`config.mk`:
```
export PLATFORM = asap7
export DESIGN_NAME = uart_word_loader_flat
export DESIGN_NICKNAME = d
export VERILOG_FILES = /design/src/rtl/uart_word_loader_if.sv /design/src/rtl/uart_word_loader.sv /design/src/flat_wrapper.sv
export SDC_FILE = /design/constraint.sdc
export NUM_CORES = 1
export LEC_CHECK = 0
export BUFFER_PORTS_ARGS = -buffer_cell BUFx2_ASAP7_75t_R
export CAP_MARGIN = 25
export CORE_MARGIN = 1.2
export CORE_UTILIZATION = 44
export CORNER = BC
export CTS_CLUSTER_DIAMETER = 15
export DETAILED_ROUTE_END_ITERATION = 16
export PLACE_DENSITY = 0.76
export SETUP_SLACK_MARGIN = 20.0
export SLEW_MARGIN = 40
export SYNTH_ARGS = -nofsm -noshare
export SYNTH_HDL_FRONTEND = slang
export SYNTH_SLANG_ARGS = --single-unit
export TNS_END_PERCENT = 100
```
`constraint.sdc`:
```
# times in ps, capacitances in fF
create_clock -name clock -period 300 [get_ports clock]
set_clock_uncertainty 20 [all_clocks]
set_input_delay 0 -clock clock [delete_from_list [all_inputs] [get_ports clock]]
set_output_delay 0 -clock clock [all_outputs]
set_load 0.5 [all_outputs]
```
`src/rtl/uart_word_loader_if.sv`:
```
// Bundles the byte stream from rx_uart and the word-write bus towards INSTmem.
// The loader takes the slave side; whoever feeds bytes and watches the memory bus takes the master side.
interface uart_word_loader_if #(
  parameter int NB_DATA = 32,
  parameter int N_BITS  = 8,
  parameter int ADDR_W  = 7
);
  logic                start;
  logic                rx_done_tick;
  logic [N_BITS-1:0]   rx_data;
  logic                mem_wr_en;
  logic [ADDR_W-1:0]   mem_addr;
  logic [NB_DATA-1:0]  mem_data;
  logic [ADDR_W:0]     word_count;
  logic                finish_rcv;
  logic                overflow;
  logic                frame_err;
  logic [2:0]          state_dbg;

  // rx_data is qualified only by rx_done_tick (1-cycle pulse, no backpressure);
  // mem_addr/mem_data are qualified only by mem_wr_en and are held otherwise.
  modport slave (
    input  start, rx_done_tick, rx_data,
    output mem_wr_en, mem_addr, mem_data, word_count,
           finish_rcv, overflow, frame_err, state_dbg
  );

  modport master (
    output start, rx_done_tick, rx_data,
    input  mem_wr_en, mem_addr, mem_data, word_count,
           finish_rcv, overflow, frame_err, state_dbg
  );
endinterface

```
`src/rtl/uart_word_loader.sv`:
```
// Packs UART bytes into NB_DATA-bit words and writes them to consecutive INSTmem
// addresses, stopping on a halt word or when memory is full.
module uart_word_loader #(
  parameter int                 NB_DATA     = 32,
  parameter int                 N_BITS      = 8,
  parameter int                 ADDR_W      = 7,
  parameter bit                 LITTLE_END  = 1'b0,
  parameter logic [NB_DATA-1:0] HALT_WORD   = 32'hFFFF_FFFF,
  parameter int                 TIMEOUT_CYC = 0
) (
  input  logic               clock,
  input  logic               reset,
  uart_word_loader_if.slave  bus
);
  localparam int BPW = NB_DATA / N_BITS;
  localparam int BW  = (BPW > 1) ? $clog2(BPW) : 1;
  localparam int TW  = (TIMEOUT_CYC > 1) ? $clog2(TIMEOUT_CYC) : 1;

  typedef enum logic [2:0] {
    S_IDLE    = 3'd0,
    S_COLLECT = 3'd1,
    S_WRITE   = 3'd2,
    S_DONE    = 3'd3,
    S_FULL    = 3'd4
  } state_t;

  state_t              state, state_nx;
  logic [NB_DATA-1:0]  word_q, word_nx, mem_data_q;
  logic [ADDR_W-1:0]   ptr_q, mem_addr_q;
  logic [ADDR_W:0]     wcnt_q;
  logic [BW-1:0]       bcnt_q, idx;
  logic [TW-1:0]       tcnt_q;
  logic                ovf_q, ferr_q;
  logic                tick, halt_hit, last_addr, last_byte, accept, timeout_hit;

  // Byte-acceptance decode shared by the FSM and the datapath.
  always_comb begin
    tick        = bus.rx_done_tick && !bus.start;
    halt_hit    = (state == S_WRITE) && (mem_data_q == HALT_WORD);
    last_addr   = (state == S_WRITE) && (mem_addr_q == '1);
    idx         = (state == S_WRITE) ? '0 : bcnt_q;
    last_byte   = (idx == BW'(BPW - 1));
    accept      = tick && ((state == S_IDLE) || (state == S_COLLECT) ||
                           ((state == S_WRITE) && !halt_hit && !last_addr));
    timeout_hit = (TIMEOUT_CYC > 0) && (state == S_COLLECT) && !bus.rx_done_tick &&
                  !bus.start && (tcnt_q == TW'(TIMEOUT_CYC - 1));
    word_nx     = word_q;
    if (LITTLE_END) word_nx[idx*N_BITS +: N_BITS] = bus.rx_data;
    else            word_nx = (word_q << N_BITS) | NB_DATA'(bus.rx_data);
  end

  always_ff @(posedge clock or negedge reset) begin
    if (!reset) state <= S_IDLE;
    else        state <= state_nx;
  end

  always_comb begin
    state_nx = state;
    if (bus.start) begin
      state_nx = S_IDLE;
    end else begin
      case (state)
        S_IDLE, S_COLLECT: begin
          if (accept)           state_nx = last_byte ? S_WRITE : S_COLLECT;
          else if (timeout_hit) state_nx = S_IDLE;
        end
        // The halt word is written before stopping, and it wins over a full memory.
        S_WRITE: begin
          if (halt_hit)       state_nx = S_DONE;
          else if (last_addr) state_nx = S_FULL;
          else if (accept)    state_nx = last_byte ? S_WRITE : S_COLLECT;
          else                state_nx = S_IDLE;
        end
        default: state_nx = state;
      endcase
    end
  end

  always_comb begin
    bus.mem_wr_en  = (state == S_WRITE);
    bus.finish_rcv = (state == S_DONE) || (state == S_FULL);
    bus.mem_addr   = mem_addr_q;
    bus.mem_data   = mem_data_q;
    bus.word_count = wcnt_q;
    bus.overflow   = ovf_q;
    bus.frame_err  = ferr_q;
    bus.state_dbg  = state;
  end

  always_ff @(posedge clock or negedge reset) begin
    if (!reset) begin
      word_q     <= '0;
      mem_data_q <= '0;
      mem_addr_q <= '0;
      ptr_q      <= '0;
      wcnt_q     <= '0;
      bcnt_q     <= '0;
      tcnt_q     <= '0;
      ovf_q      <= 1'b0;
      ferr_q     <= 1'b0;
    end else begin
      ferr_q <= timeout_hit;
      if (bus.start) begin
        word_q <= '0;
        ptr_q  <= '0;
        wcnt_q <= '0;
        bcnt_q <= '0;
        tcnt_q <= '0;
        ovf_q  <= 1'b0;
      end else begin
        if (state == S_WRITE) begin
          ptr_q  <= ptr_q + 1'b1;
          wcnt_q <= wcnt_q + 1'b1;
          bcnt_q <= '0;
        end
        // A completed word is captured into the output registers so the bus holds it.
        if (accept) begin
          word_q <= word_nx;
          bcnt_q <= last_byte ? '0 : idx + 1'b1;
          if (last_byte) begin
            mem_data_q <= word_nx;
            mem_addr_q <= (state == S_WRITE) ? ptr_q + 1'b1 : ptr_q;
          end
        end else if (timeout_hit) begin
          word_q <= '0;
          bcnt_q <= '0;
        end
        if (tick && ((state == S_FULL) || ((state == S_WRITE) && !halt_hit && last_addr)))
          ovf_q <= 1'b1;
        if (bus.rx_done_tick || (state != S_COLLECT) || timeout_hit) tcnt_q <= '0;
        else                                                       tcnt_q <= tcnt_q + 1'b1;
      end
    end
  end
endmodule

```
`src/flat_wrapper.sv`:
```
// flat-port wrapper written by rule: the top's interface ports become plain ports
module uart_word_loader_flat 
#(
  parameter int                 NB_DATA     = 32,
  parameter int                 N_BITS      = 8,
  parameter int                 ADDR_W      = 7,
  parameter bit                 LITTLE_END  = 1'b0,
  parameter logic [NB_DATA-1:0] HALT_WORD   = 32'hFFFF_FFFF,
  parameter int                 TIMEOUT_CYC = 0
)
  (clock, reset, bus_start, bus_rx_done_tick, bus_rx_data, bus_mem_wr_en, bus_mem_addr, bus_mem_data, bus_word_count, bus_finish_rcv, bus_overflow, bus_frame_err, bus_state_dbg);
  uart_word_loader_if #(.NB_DATA(NB_DATA), .N_BITS(N_BITS), .ADDR_W(ADDR_W)) bus_i ();
  input  logic clock;
  input  logic reset;
  input wire logic [$bits(bus_i.start)-1:0] bus_start;
  input wire logic [$bits(bus_i.rx_done_tick)-1:0] bus_rx_done_tick;
  input wire logic [$bits(bus_i.rx_data)-1:0] bus_rx_data;
  output wire logic [$bits(bus_i.mem_wr_en)-1:0] bus_mem_wr_en;
  output wire logic [$bits(bus_i.mem_addr)-1:0] bus_mem_addr;
  output wire logic [$bits(bus_i.mem_data)-1:0] bus_mem_data;
  output wire logic [$bits(bus_i.word_count)-1:0] bus_word_count;
  output wire logic [$bits(bus_i.finish_rcv)-1:0] bus_finish_rcv;
  output wire logic [$bits(bus_i.overflow)-1:0] bus_overflow;
  output wire logic [$bits(bus_i.frame_err)-1:0] bus_frame_err;
  output wire logic [$bits(bus_i.state_dbg)-1:0] bus_state_dbg;
  assign bus_i.start = bus_start;
  assign bus_i.rx_done_tick = bus_rx_done_tick;
  assign bus_i.rx_data = bus_rx_data;
  assign bus_mem_wr_en = bus_i.mem_wr_en;
  assign bus_mem_addr = bus_i.mem_addr;
  assign bus_mem_data = bus_i.mem_data;
  assign bus_word_count = bus_i.word_count;
  assign bus_finish_rcv = bus_i.finish_rcv;
  assign bus_overflow = bus_i.overflow;
  assign bus_frame_err = bus_i.frame_err;
  assign bus_state_dbg = bus_i.state_dbg;
  uart_word_loader #(.NB_DATA(NB_DATA), .N_BITS(N_BITS), .ADDR_W(ADDR_W), .LITTLE_END(LITTLE_END), .HALT_WORD(HALT_WORD), .TIMEOUT_CYC(TIMEOUT_CYC)) u_core (.clock(clock), .reset(reset), .bus(bus_i));
endmodule
```
==> results.ini, run 1 <==
[run_status]
status = finished clean

[route]
via_count = 4550
drtIter0Drc = 122
dr.pass1.iters = 4
drtAntennaViolNets = 0
finalWirelength_um = 1280
drc = 0
wl_per_cell_um = 1.80
via_per_inst = 6.38

[clocking]
cts_tree = done
clock_sinks = 84
cts-resized-gates = 0
h-tree-depth = 3
root_buffer = BUFx4
path_clk_slew_ps = 19
clkLatencyLatePin_ps = 49
clk_path_buf_depth = 2
cts_buffers = 9

[yosys]
synth_cells = 419
async_reset_ff_share_pct = 100
syn_area_um2 = 62.3
synth.distinct_cells = 32
synthTopCellsByArea = DFFASRHQNx1 51%, OA211x2 5.1%, AOI21x1 4.5%
synth_common_cells = 84 x DFFASRHQNx1, 52 x INVx1, 32 x NAND2x1
yosysSeqAreaShare_pct = 51.1
synth.largest_area_cell = DFFASRHQNx1
synth_top_area_share_pct = 51.1
yosys.cell_count.top_type = DFFASRHQNx1
synth-seq-cells = 84
synth_area_per_cell_um2 = 0.149
ys.flop_type = DFFASRHQNx1
synth_warnings = 1

[worst_hold_path]
hp-class = input pin to flop

[floorplan]
io_pins = 66
core_um2 = 137
die_w_um = 14.3
rows = 43
start_util_pct = 45.4
die_area_um2 = 205
fp.dieH_um = 14.3

[worst_setup_path]
critPathCaptureType = flop
worstSetupStartpointType = flop
critPathRequiredTime_ps = 315
cp_max_fo = 25
crit_type = flop to flop
arrival_ps = 276

[cells_and_area]
drive_above_1_share_pct = 42.1
multi_input_area_um2 = 25.6
area_growth_pct = 25.8
diodes = 0
seqCellArea_um2 = 31.8
fill_cells = 713
fin_util_pct = 57.1
nets = 634

[job]
drv_cap = 0

[global_routing]
grt_usage_pct = 7.68
grt_pass1_vias = 4234
grt_max_degree = 46
grt-ovfl-total = 0
grt_pass1_wl_um = 2070

[power]
power.leakage_nw = 39.7
p_per_area_nw_per_um2 = 11200
peakVddDrop_v = 0.00430

[timing]
tightest_slew_ps = 129
finalSetupViolCount = 0
finalCritPeriodShare_pct = 86.8
setup_tns_ps = 0
min_period_ps = 260
fmax_mhz = 3840
final_hold_viol_count = 0
slew_headroom_pct = 59.6
rsz0062_at_grt = no
slew_violations = 0

[placement]
globalplace.congestion = 0.521
io_buffers = 64
hpwlAfterDp_um = 905

[cell usage in the layout, fill, tap and decap left out, drive strengths merged]
master	netlist	final
AOI21	24	24
OR5	5	5
OR3	7	7
BUF	26	147
OR2	24	24
INV	55	59
TIELO	1	1
AOI211	2	2
AND4	5	5
NOR2	20	20
TIEHI	1	84
NAND3	1	1
OR4	16	16
NAND2	32	32
AO32	1	1
AO21	21	21
OA21	25	25
OAI21	7	7
DFFASRHQN	84	84
AND2	18	18
AND3	9	9
XNOR2	8	8
OA211	27	27
[path summary, 6_finish.rpt]
path,start,to,slack [ps],cells after the start
min,bus_rx_data[4],u_core.bus.mem_data[4],4,7
min reg2reg,u_core.bus.mem_addr[0],u_core.bus.mem_addr[0],21,1
min in group asynchronous,reset,u_core.word_q[10],11,8
max in group asynchronous,reset,u_core.bus.mem_data[19],186,8
max reg2reg,u_core.bus.mem_addr[0],u_core.word_q[1],40,7
max,u_core.bus.mem_addr[0],u_core.word_q[1],40,7
[stage by stage]
stage / setup slack (ps) / area [um2] / std cells / hold slack [ps] / power [mW]
3_3_place_gp: 52.4 / 72.3 / 639 / -3.60 / 0.575
4_1_cts: 41.4 / 78.4 / 712 / 1.42 / 0.887
2_1_floorplan: 69.8 / 66.0 / 502 / -36.9 / 0.511
5_1_grt: 36.4 / 78.5 / 713 / 1.90 / 0.912
3_5_place_dp: 50.6 / 72.3 / 639 / -3.53 / 0.577
6_report: 39.6 / 78.5 / 713 / 3.59 / 0.883
[per-layer routing]
metal  track usage (%)  routed length (um)  vias up
M7                   0                   0        -
M6                   0                   0        0
M5                2.48                  35        0
M4                2.44                 125       42
M3                15.1                 642      295
M2                17.5                 477     2504
M1                   -                   -     1709
[report_power, final]
part	leakage, nW	total [mW]	switching (mW)	internal, mW
logic	29.0	0.195	0.0869	0.108
registers	9.02	0.389	0.0375	0.352
clock network	1.61	0.299	0.152	0.147
[cells by family after synthesis]
family | count (synthesis) | share of synthesized area (%)
compound gates | 107 | 18.7
xor+xnor | 8 | 2.06
buf+inv | 81 | 7.67
flops | 84 | 51.1
other cells | 2 | 0.140
simple gates | 137 | 20.3
[final cells by class]
type	instances	share of cell area, %
repair buffers	135	13.0
inverters	55	3.29
clock buffers	12	2.06
tie cells	85	4.74
clock inverters	4	0.427
well taps	86	3.20
multi-input cells	252	32.7
flip-flops and latches	84	40.6
[repair_timing]
action	in CTS	in global routing
hold buffers	57	1
setup buffers	0	0
hold endpoints to repair	81	1
[critical path: stages, from the launching register on]
cell and delay (ps):
DFFASRHQNx1 50, OR4x1 29, OR5x2 48, NAND3x2 16, BUFx3 29, OA211x2 27
AO21x1 12, BUFx2 13
[state kept, by name, indices dropped and copies added, names as in the netlist]
name / flops
u_core.bus.word_count: 8
u_core.bus.mem_addr: 7
u_core.bus.state_dbg: 3
u_core.bus.overflow: 1
u_core.bcnt_q: 2
u_core.bus.mem_data: 32
u_core.ptr_q: 7
u_core.word_q: 24
Note: power is estimated with default switching activity, not from simulation.
==> run 2, diff against run 1 <==
--- a/config.mk
+++ b/config.mk
@@ -7,6 +7,7 @@
 export LEC_CHECK = 0
 export BUFFER_PORTS_ARGS = -buffer_cell BUFx2_ASAP7_75t_R
 export CAP_MARGIN = 25
+export CORE_ASPECT_RATIO = 0.75
 export CORE_MARGIN = 1.2
 export CORE_UTILIZATION = 44
 export CORNER = BC
==> run 2 against run 1 <==
  * Sequential share of layout area grew 0.18 points
  * Die area grew 0.28%
  * Setup slack lost 4.5 ps
  * Largest cell class unchanged
==> results.ini, run 2 (same netlist as run 1, synthesis figures left out) <==
[timing]
finalSetupViolCount = 0  ; unchanged
fmax_mhz = 3770  ; was 3840 MHz
final_hold_viol_count = 0  ; unchanged
slew_headroom_pct = 64.3  ; was 59.6%
worst_hold_slack_ps = 1.88  ; was 3.59 ps
finalCritPeriodShare_pct = 88.3  ; was 86.8%
slew_violations = 0  ; unchanged
setup_tns_ps = 0  ; unchanged
min_period_ps = 265  ; was 260 ps
tightest_slew_ps = 114  ; was 129 ps
rsz0062_at_grt = no  ; unchanged

[cells_and_area]
multi_input_area_um2 = 25.6  ; unchanged
design_area_um2 = 78.1  ; was 78.5 um2
nets = 633  ; was 634
diodes = 0  ; unchanged
area_growth_pct = 25.3  ; was 25.8%
final_common_cell = BUFx2  ; unchanged
drive_above_1_share_pct = 42.0  ; was 42.1%
fill_cells = 707  ; was 713
seqCellArea_um2 = 31.8  ; unchanged
layout.cells.non_filler = 700  ; was 713
layout_common_cells = 122 x BUFx2, 84 x DFFASRHQNx1, 84 x TIEHIx1  ; unchanged
largest_reg_flops = 32  ; unchanged

[global_routing]
grt_usage_pct = 7.77  ; was 7.68%
grt_max_degree = 46  ; unchanged
grt_pass1_wl_um = 2070  ; about the same
grt_pass1_vias = 4121  ; was 4234
grt-ovfl-total = 0  ; unchanged

[worst_setup_path]
r2r-end = u_core.bus.state_dbg[0]  ; was u_core.word_q[1]
arrival_ps = 289  ; was 276 ps
path_cells = OR4x1, OR5x2, NAND3x2, OAI21x1, BUFx6f, OA211x2  ; was OR4x1, OR5x2, NAND3x2, BUFx3, OA211x2, AO21x1, BUFx2
crit_type = flop to flop  ; unchanged
worst-r2r-setup-slack_ps = 35  ; was 40 ps
crit_buf_inv = 1  ; was 2
cp_max_fo = 26  ; was 25
worstSetupStartpointType = flop  ; unchanged
crit_slowest_cell = DFFASRHQNx1  ; unchanged
critPathRequiredTime_ps = 324  ; was 315 ps
worstRegToRegCells = 6  ; was 7
r2r-start = u_core.bus.mem_addr[5]  ; was u_core.bus.mem_addr[0]
slowest_delay_ps = 50  ; about the same
crit_family = simple AND/OR/NAND/NOR gates  ; unchanged
critPathCaptureType = flop  ; unchanged

[floorplan]
start_util_pct = 45.7  ; was 45.4%
die_area_um2 = 205  ; about the same
io_pins = 66  ; unchanged
fp.dieH_um = 12.7  ; was 14.3 um
die_w_um = 16.1  ; was 14.3 um
core_um2 = 136  ; was 137 um2
rows = 37  ; was 43

[power]
finalPower_uw = 882  ; was 883 uW
power.leakage_nw = 39.7  ; about the same
p_per_area_nw_per_um2 = 11300  ; was 11200 nW/um2
peakVddDrop_v = 0.00301  ; was 0.00430 V

[route]
via_per_inst = 6.47  ; was 6.38
drtAntennaViolNets = 0  ; unchanged
drc = 0  ; unchanged
wl_m3_um = 593  ; was 642 um
via_count = 4529  ; was 4550
dr_wl_m4_um = 137  ; was 125 um
drt-m2-wl_um = 526  ; was 477 um
drtIter0Drc = 168  ; was 122
wl_per_cell_um = 1.85  ; was 1.80 um
dr.pass1.iters = 4  ; unchanged
finalWirelength_um = 1300  ; was 1280 um

[placement]
place_inst = 626  ; was 639
place_area_um2 = 71.8  ; was 72.3 um2
hpwlAfterDp_um = 904  ; was 905 um
io_buffers = 64  ; unchanged
globalplace.congestion = 0.565  ; was 0.521

[clocking]
cts_tree = done  ; unchanged
clock_sinks = 84  ; unchanged
h-tree-depth = 3  ; unchanged
root_buffer = BUFx4  ; unchanged
clkLatencyLatePin_ps = 48  ; was 49 ps
cts_buffers = 9  ; unchanged
path_clk_slew_ps = 19  ; about the same
clk_path_buf_depth = 2  ; unchanged

[run_status]
status = finished clean  ; unchanged

[job]
drv_cap = 0  ; unchanged

[worst_hold_path]
hp-class = input pin to asynchronous set/reset pin  ; was input pin to flop

==> run 2: report_power, final <==
group	internal, mW	total [mW]	leakage, nW	switching, mW
registers	0.352	0.389	9.02	0.0370
logic	0.107	0.194	29.0	0.0876
clock network	0.154	0.298	1.60	0.144
==> run 2: tightest hold or removal path: cells and delay by family <==
family	cells	cell delay, ps
buffers and inverters	7	93
==> run 2: metrics by stage <==
step	util (%)	setup WS, ps
CTS	57.1	31.1
global placement	52.6	34.6
detailed placement	52.6	33.2
finish	57.2	35.1
global route	57.2	28.0
floorplan	-	69.8
==> run 2: metal layers <==
metal	track usage, %	part of all wire (%)
M7	0	0
M6	0	0
M5	2.15	3.0
M4	2.86	11
M2	19.0	41
M3	14.3	46
==> run 2: timing repair <==
action	4_1_cts	5_1_grt
endpoints found under the hold margin	79	0
setup buffers	0	1
resized for setup	0	0
hold buffers	57	0
setup endpoints to repair	0	5
==> run 2: final cells by class <==
cell class	instances	area share (%)
well taps	74	2.76
tie cells	85	4.76
clock inverters	2	0.205
flip-flops and latches	84	40.8
clock buffers	14	2.31
repair buffers	134	13.0
inverters	55	3.30
multi-input cells	252	32.8
==> run 2: worst max-delay path by stage <==
stage	from	to	slack, ps	depth (start not counted)
after global placement	u_core.bus.state_dbg[2]	u_core.bus.state_dbg[0]	35	7
final	u_core.bus.mem_addr[5]	u_core.bus.state_dbg[0]	35	6
after floorplan	u_core.bus.mem_addr[5]	u_core.word_q[5]	70	6
after global routing	u_core.bus.state_dbg[2]	u_core.bus.state_dbg[0]	28	8
after CTS	u_core.bus.state_dbg[2]	u_core.bus.state_dbg[0]	31	7
after detailed placement	u_core.bus.state_dbg[2]	u_core.bus.state_dbg[0]	33	7
==> run 3, diff against run 2 <==
--- a/config.mk
+++ b/config.mk
@@ -7,13 +7,15 @@
 export LEC_CHECK = 0
 export BUFFER_PORTS_ARGS = -buffer_cell BUFx2_ASAP7_75t_R
 export CAP_MARGIN = 25
+export CELL_PAD_IN_SITES_DETAIL_PLACEMENT = 1
+export CELL_PAD_IN_SITES_GLOBAL_PLACEMENT = 2
 export CORE_ASPECT_RATIO = 0.75
 export CORE_MARGIN = 1.2
-export CORE_UTILIZATION = 44
+export CORE_UTILIZATION = 39
 export CORNER = BC
 export CTS_CLUSTER_DIAMETER = 15
 export DETAILED_ROUTE_END_ITERATION = 16
-export PLACE_DENSITY = 0.76
+export PLACE_DENSITY_LB_ADDON = 0.1
 export SETUP_SLACK_MARGIN = 20.0
 export SLEW_MARGIN = 40
 export SYNTH_ARGS = -nofsm -noshare
==> run 3 against run 2 <==
  * Total power is 2.8% lower
  * Largest cell class unchanged
  * Critical path depth rose by 1
  * Critical path type unchanged
  * Fmax is essentially flat
  * First-iteration DRC count is 55% lower
  * Via count increased by 0.33%
==> results.ini, run 3 (same netlist as run 1, synthesis figures left out) <==
[run_status]
status = finished clean  ; unchanged

[placement]
globalplace.congestion = 0.534  ; was 0.565
place_inst = 629  ; was 626
place_area_um2 = 71.9  ; was 71.8 um2
dpl_worst_slack_ps = 43.2  ; was 33.2 ps
hpwlAfterDp_um = 991  ; was 904 um
io_buffers = 64  ; unchanged

[floorplan]
die_w_um = 17.0  ; was 16.1 um
die_area_um2 = 227  ; was 205 um2
io_pins = 66  ; unchanged
start_util_pct = 40.8  ; was 45.7%
core_um2 = 153  ; was 136 um2
rows = 39  ; was 37
fp.dieH_um = 13.3  ; was 12.7 um

[cells_and_area]
design_area_um2 = 77.7  ; was 78.1 um2
largest_reg_flops = 32  ; unchanged
seqCellArea_um2 = 31.8  ; unchanged
multi_input_area_um2 = 25.6  ; unchanged
area_growth_pct = 24.6  ; was 25.3%
layout_common_cells = 120 x BUFx2, 84 x DFFASRHQNx1, 84 x TIEHIx1  ; was 122 x BUFx2, 84 x DFFASRHQNx1, 84 x TIEHIx1
layout.cells.non_filler = 700  ; unchanged
fill_cells = 1090  ; was 707
final_common_cell = BUFx2  ; unchanged
nets = 629  ; was 633
diodes = 0  ; unchanged
drive_above_1_share_pct = 41.6  ; was 42.0%

[worst_hold_path]
hp-class = input pin to flop  ; was input pin to asynchronous set/reset pin

[timing]
setup_tns_ps = 0  ; unchanged
worst_hold_slack_ps = 5.07  ; was 1.88 ps
finalSetupViolCount = 0  ; unchanged
fmax_mhz = 3770  ; about the same
setup_slack_ps = 34.9  ; was 35.1 ps
final_hold_viol_count = 0  ; unchanged
min_period_ps = 265  ; about the same
slew_violations = 0  ; unchanged
finalCritPeriodShare_pct = 88.4  ; was 88.3%
tightest_slew_ps = 145  ; was 114 ps
rsz0062_at_grt = no  ; unchanged
slew_headroom_pct = 54.7  ; was 64.3%

[route]
drtIter0Drc = 75  ; was 168
via_count = 4544  ; was 4529
finalWirelength_um = 1460  ; was 1300 um
dr.pass1.iters = 4  ; unchanged
drtAntennaViolNets = 0  ; unchanged
via_per_inst = 6.49  ; was 6.47
wl_per_cell_um = 2.08  ; was 1.85 um
drc = 0  ; unchanged

[clocking]
clk_path_buf_depth = 2  ; unchanged
cts_buffers = 9  ; unchanged
h-tree-depth = 3  ; unchanged
clock_sinks = 84  ; unchanged
cts_hold_buf = 55  ; was 57
clkLatencyLatePin_ps = 49  ; was 48 ps
path_clk_slew_ps = 19  ; about the same
cts_tree = done  ; unchanged
cts_setup_buffers = 0  ; unchanged
root_buffer = BUFx4  ; unchanged
cts-resized-gates = 0  ; unchanged

[worst_setup_path]
worst-r2r-setup-slack_ps = 35  ; about the same
slowest_delay_ps = 67  ; was 50 ps
arrival_ps = 280  ; was 289 ps
path_cells = INVx5, OR3x1, INVx8, NAND3x2, OAI21x1, BUFx6f, AOI21x1  ; was OR4x1, OR5x2, NAND3x2, OAI21x1, BUFx6f, OA211x2
crit_path_end = u_core.word_q[20]  ; was u_core.bus.state_dbg[0]
crit_type = flop to flop  ; unchanged
startpoint = u_core.bus.state_dbg[2]  ; was u_core.bus.mem_addr[5]
r2r-start = u_core.bus.state_dbg[2]  ; was u_core.bus.mem_addr[5]
critPathRequiredTime_ps = 314  ; was 324 ps
crit_slowest_cell = DFFASRHQNx1  ; unchanged
worstRegToRegCells = 7  ; was 6
critPathCaptureType = flop  ; unchanged
worstSetupStartpointType = flop  ; unchanged
cp_max_fo = 14  ; was 26
r2r-end = u_core.word_q[20]  ; was u_core.bus.state_dbg[0]

[power]
cellInternalPower_uw = 585  ; was 613 uW
clockPowerShare_pct = 31.9  ; was 33.8%
peakVddDrop_v = 0.00345  ; was 0.00301 V
p_per_area_nw_per_um2 = 11000  ; was 11300 nW/um2
power_switching_uw = 272  ; was 269 uW
power.leakage_nw = 39.0  ; was 39.7 nW
switching_share_pct = 31.8  ; was 30.5%
comb_power_share_pct = 22.6  ; was 22.0%
power_frac_seq_pct = 45.5  ; was 44.1%

[global_routing]
grt_max_degree = 45  ; was 46
grt_usage_pct = 8.16  ; was 7.77%
grt-ovfl-total = 0  ; unchanged
grt_pass1_wl_um = 2330  ; was 2070 um
grt_pass1_vias = 4289  ; was 4121

[job]
drv_cap = 0  ; unchanged

==> run 3: power by group through the flow <==
stage,Combinational [mW],Sequential [mW],Clock (mW)
finish,0.194,0.390,0.273
global route,0.206,0.393,0.290
CTS,0.195,0.390,0.277
detailed placement,0.180,0.399,0
global placement,0.178,0.399,0
floorplan,0.119,0.392,0
==> run 3: final cells by class <==
cell class / count / share of cell area [%]
Sequential cell: 84 / 41.0
Multi-Input combinational cell: 252 / 33.0
Timing Repair Buffer: 130 / 12.7
Tie cell: 85 / 4.79
Inverter: 55 / 3.32
Tap cell: 78 / 2.93
Clock buffer: 13 / 1.95
Clock inverter: 3 / 0.300
==> run 3: metrics by stage <==
stage | power, mW | util [%]
after floorplan | 0.511 | -
after global placement | 0.577 | 47.0
after detailed placement | 0.579 | 47.0
after CTS | 0.863 | 50.8
after global routing | 0.889 | 50.8
final | 0.857 | 50.8
==> run 3: per-layer routing <==
metal	global-route usage, %	part of all wire [%]	wire length [um]
M5	1.52	2.1	30
M7	0	0	0
M3	14.7	45	657
M6	0	0	0
M2	20.6	44	644
M4	3.44	8.4	122
==> run 3: critical path: cells and delay by family (launching register included) <==
kind                   cells  cell delay (ps)
flip-flops                 1               67
buffers and inverters      3               57
AO/OA/AOI/OAI              2               41
AND/OR/NAND/NOR            2               52
==> run 3: worst min path at each step <==
| stage | start | end | depth (start not counted) |
|---|---|---|---|
| floorplan | reset | u_core.bcnt_q[0] | 0 |
| global placement | bus_rx_data[3] | u_core.word_q[3] | 2 |
| detailed placement | bus_rx_data[3] | u_core.word_q[3] | 2 |
| CTS | bus_rx_data[3] | u_core.word_q[3] | 7 |
| global route | bus_rx_data[3] | u_core.word_q[3] | 7 |
| finish | bus_rx_data[2] | u_core.word_q[2] | 7 |
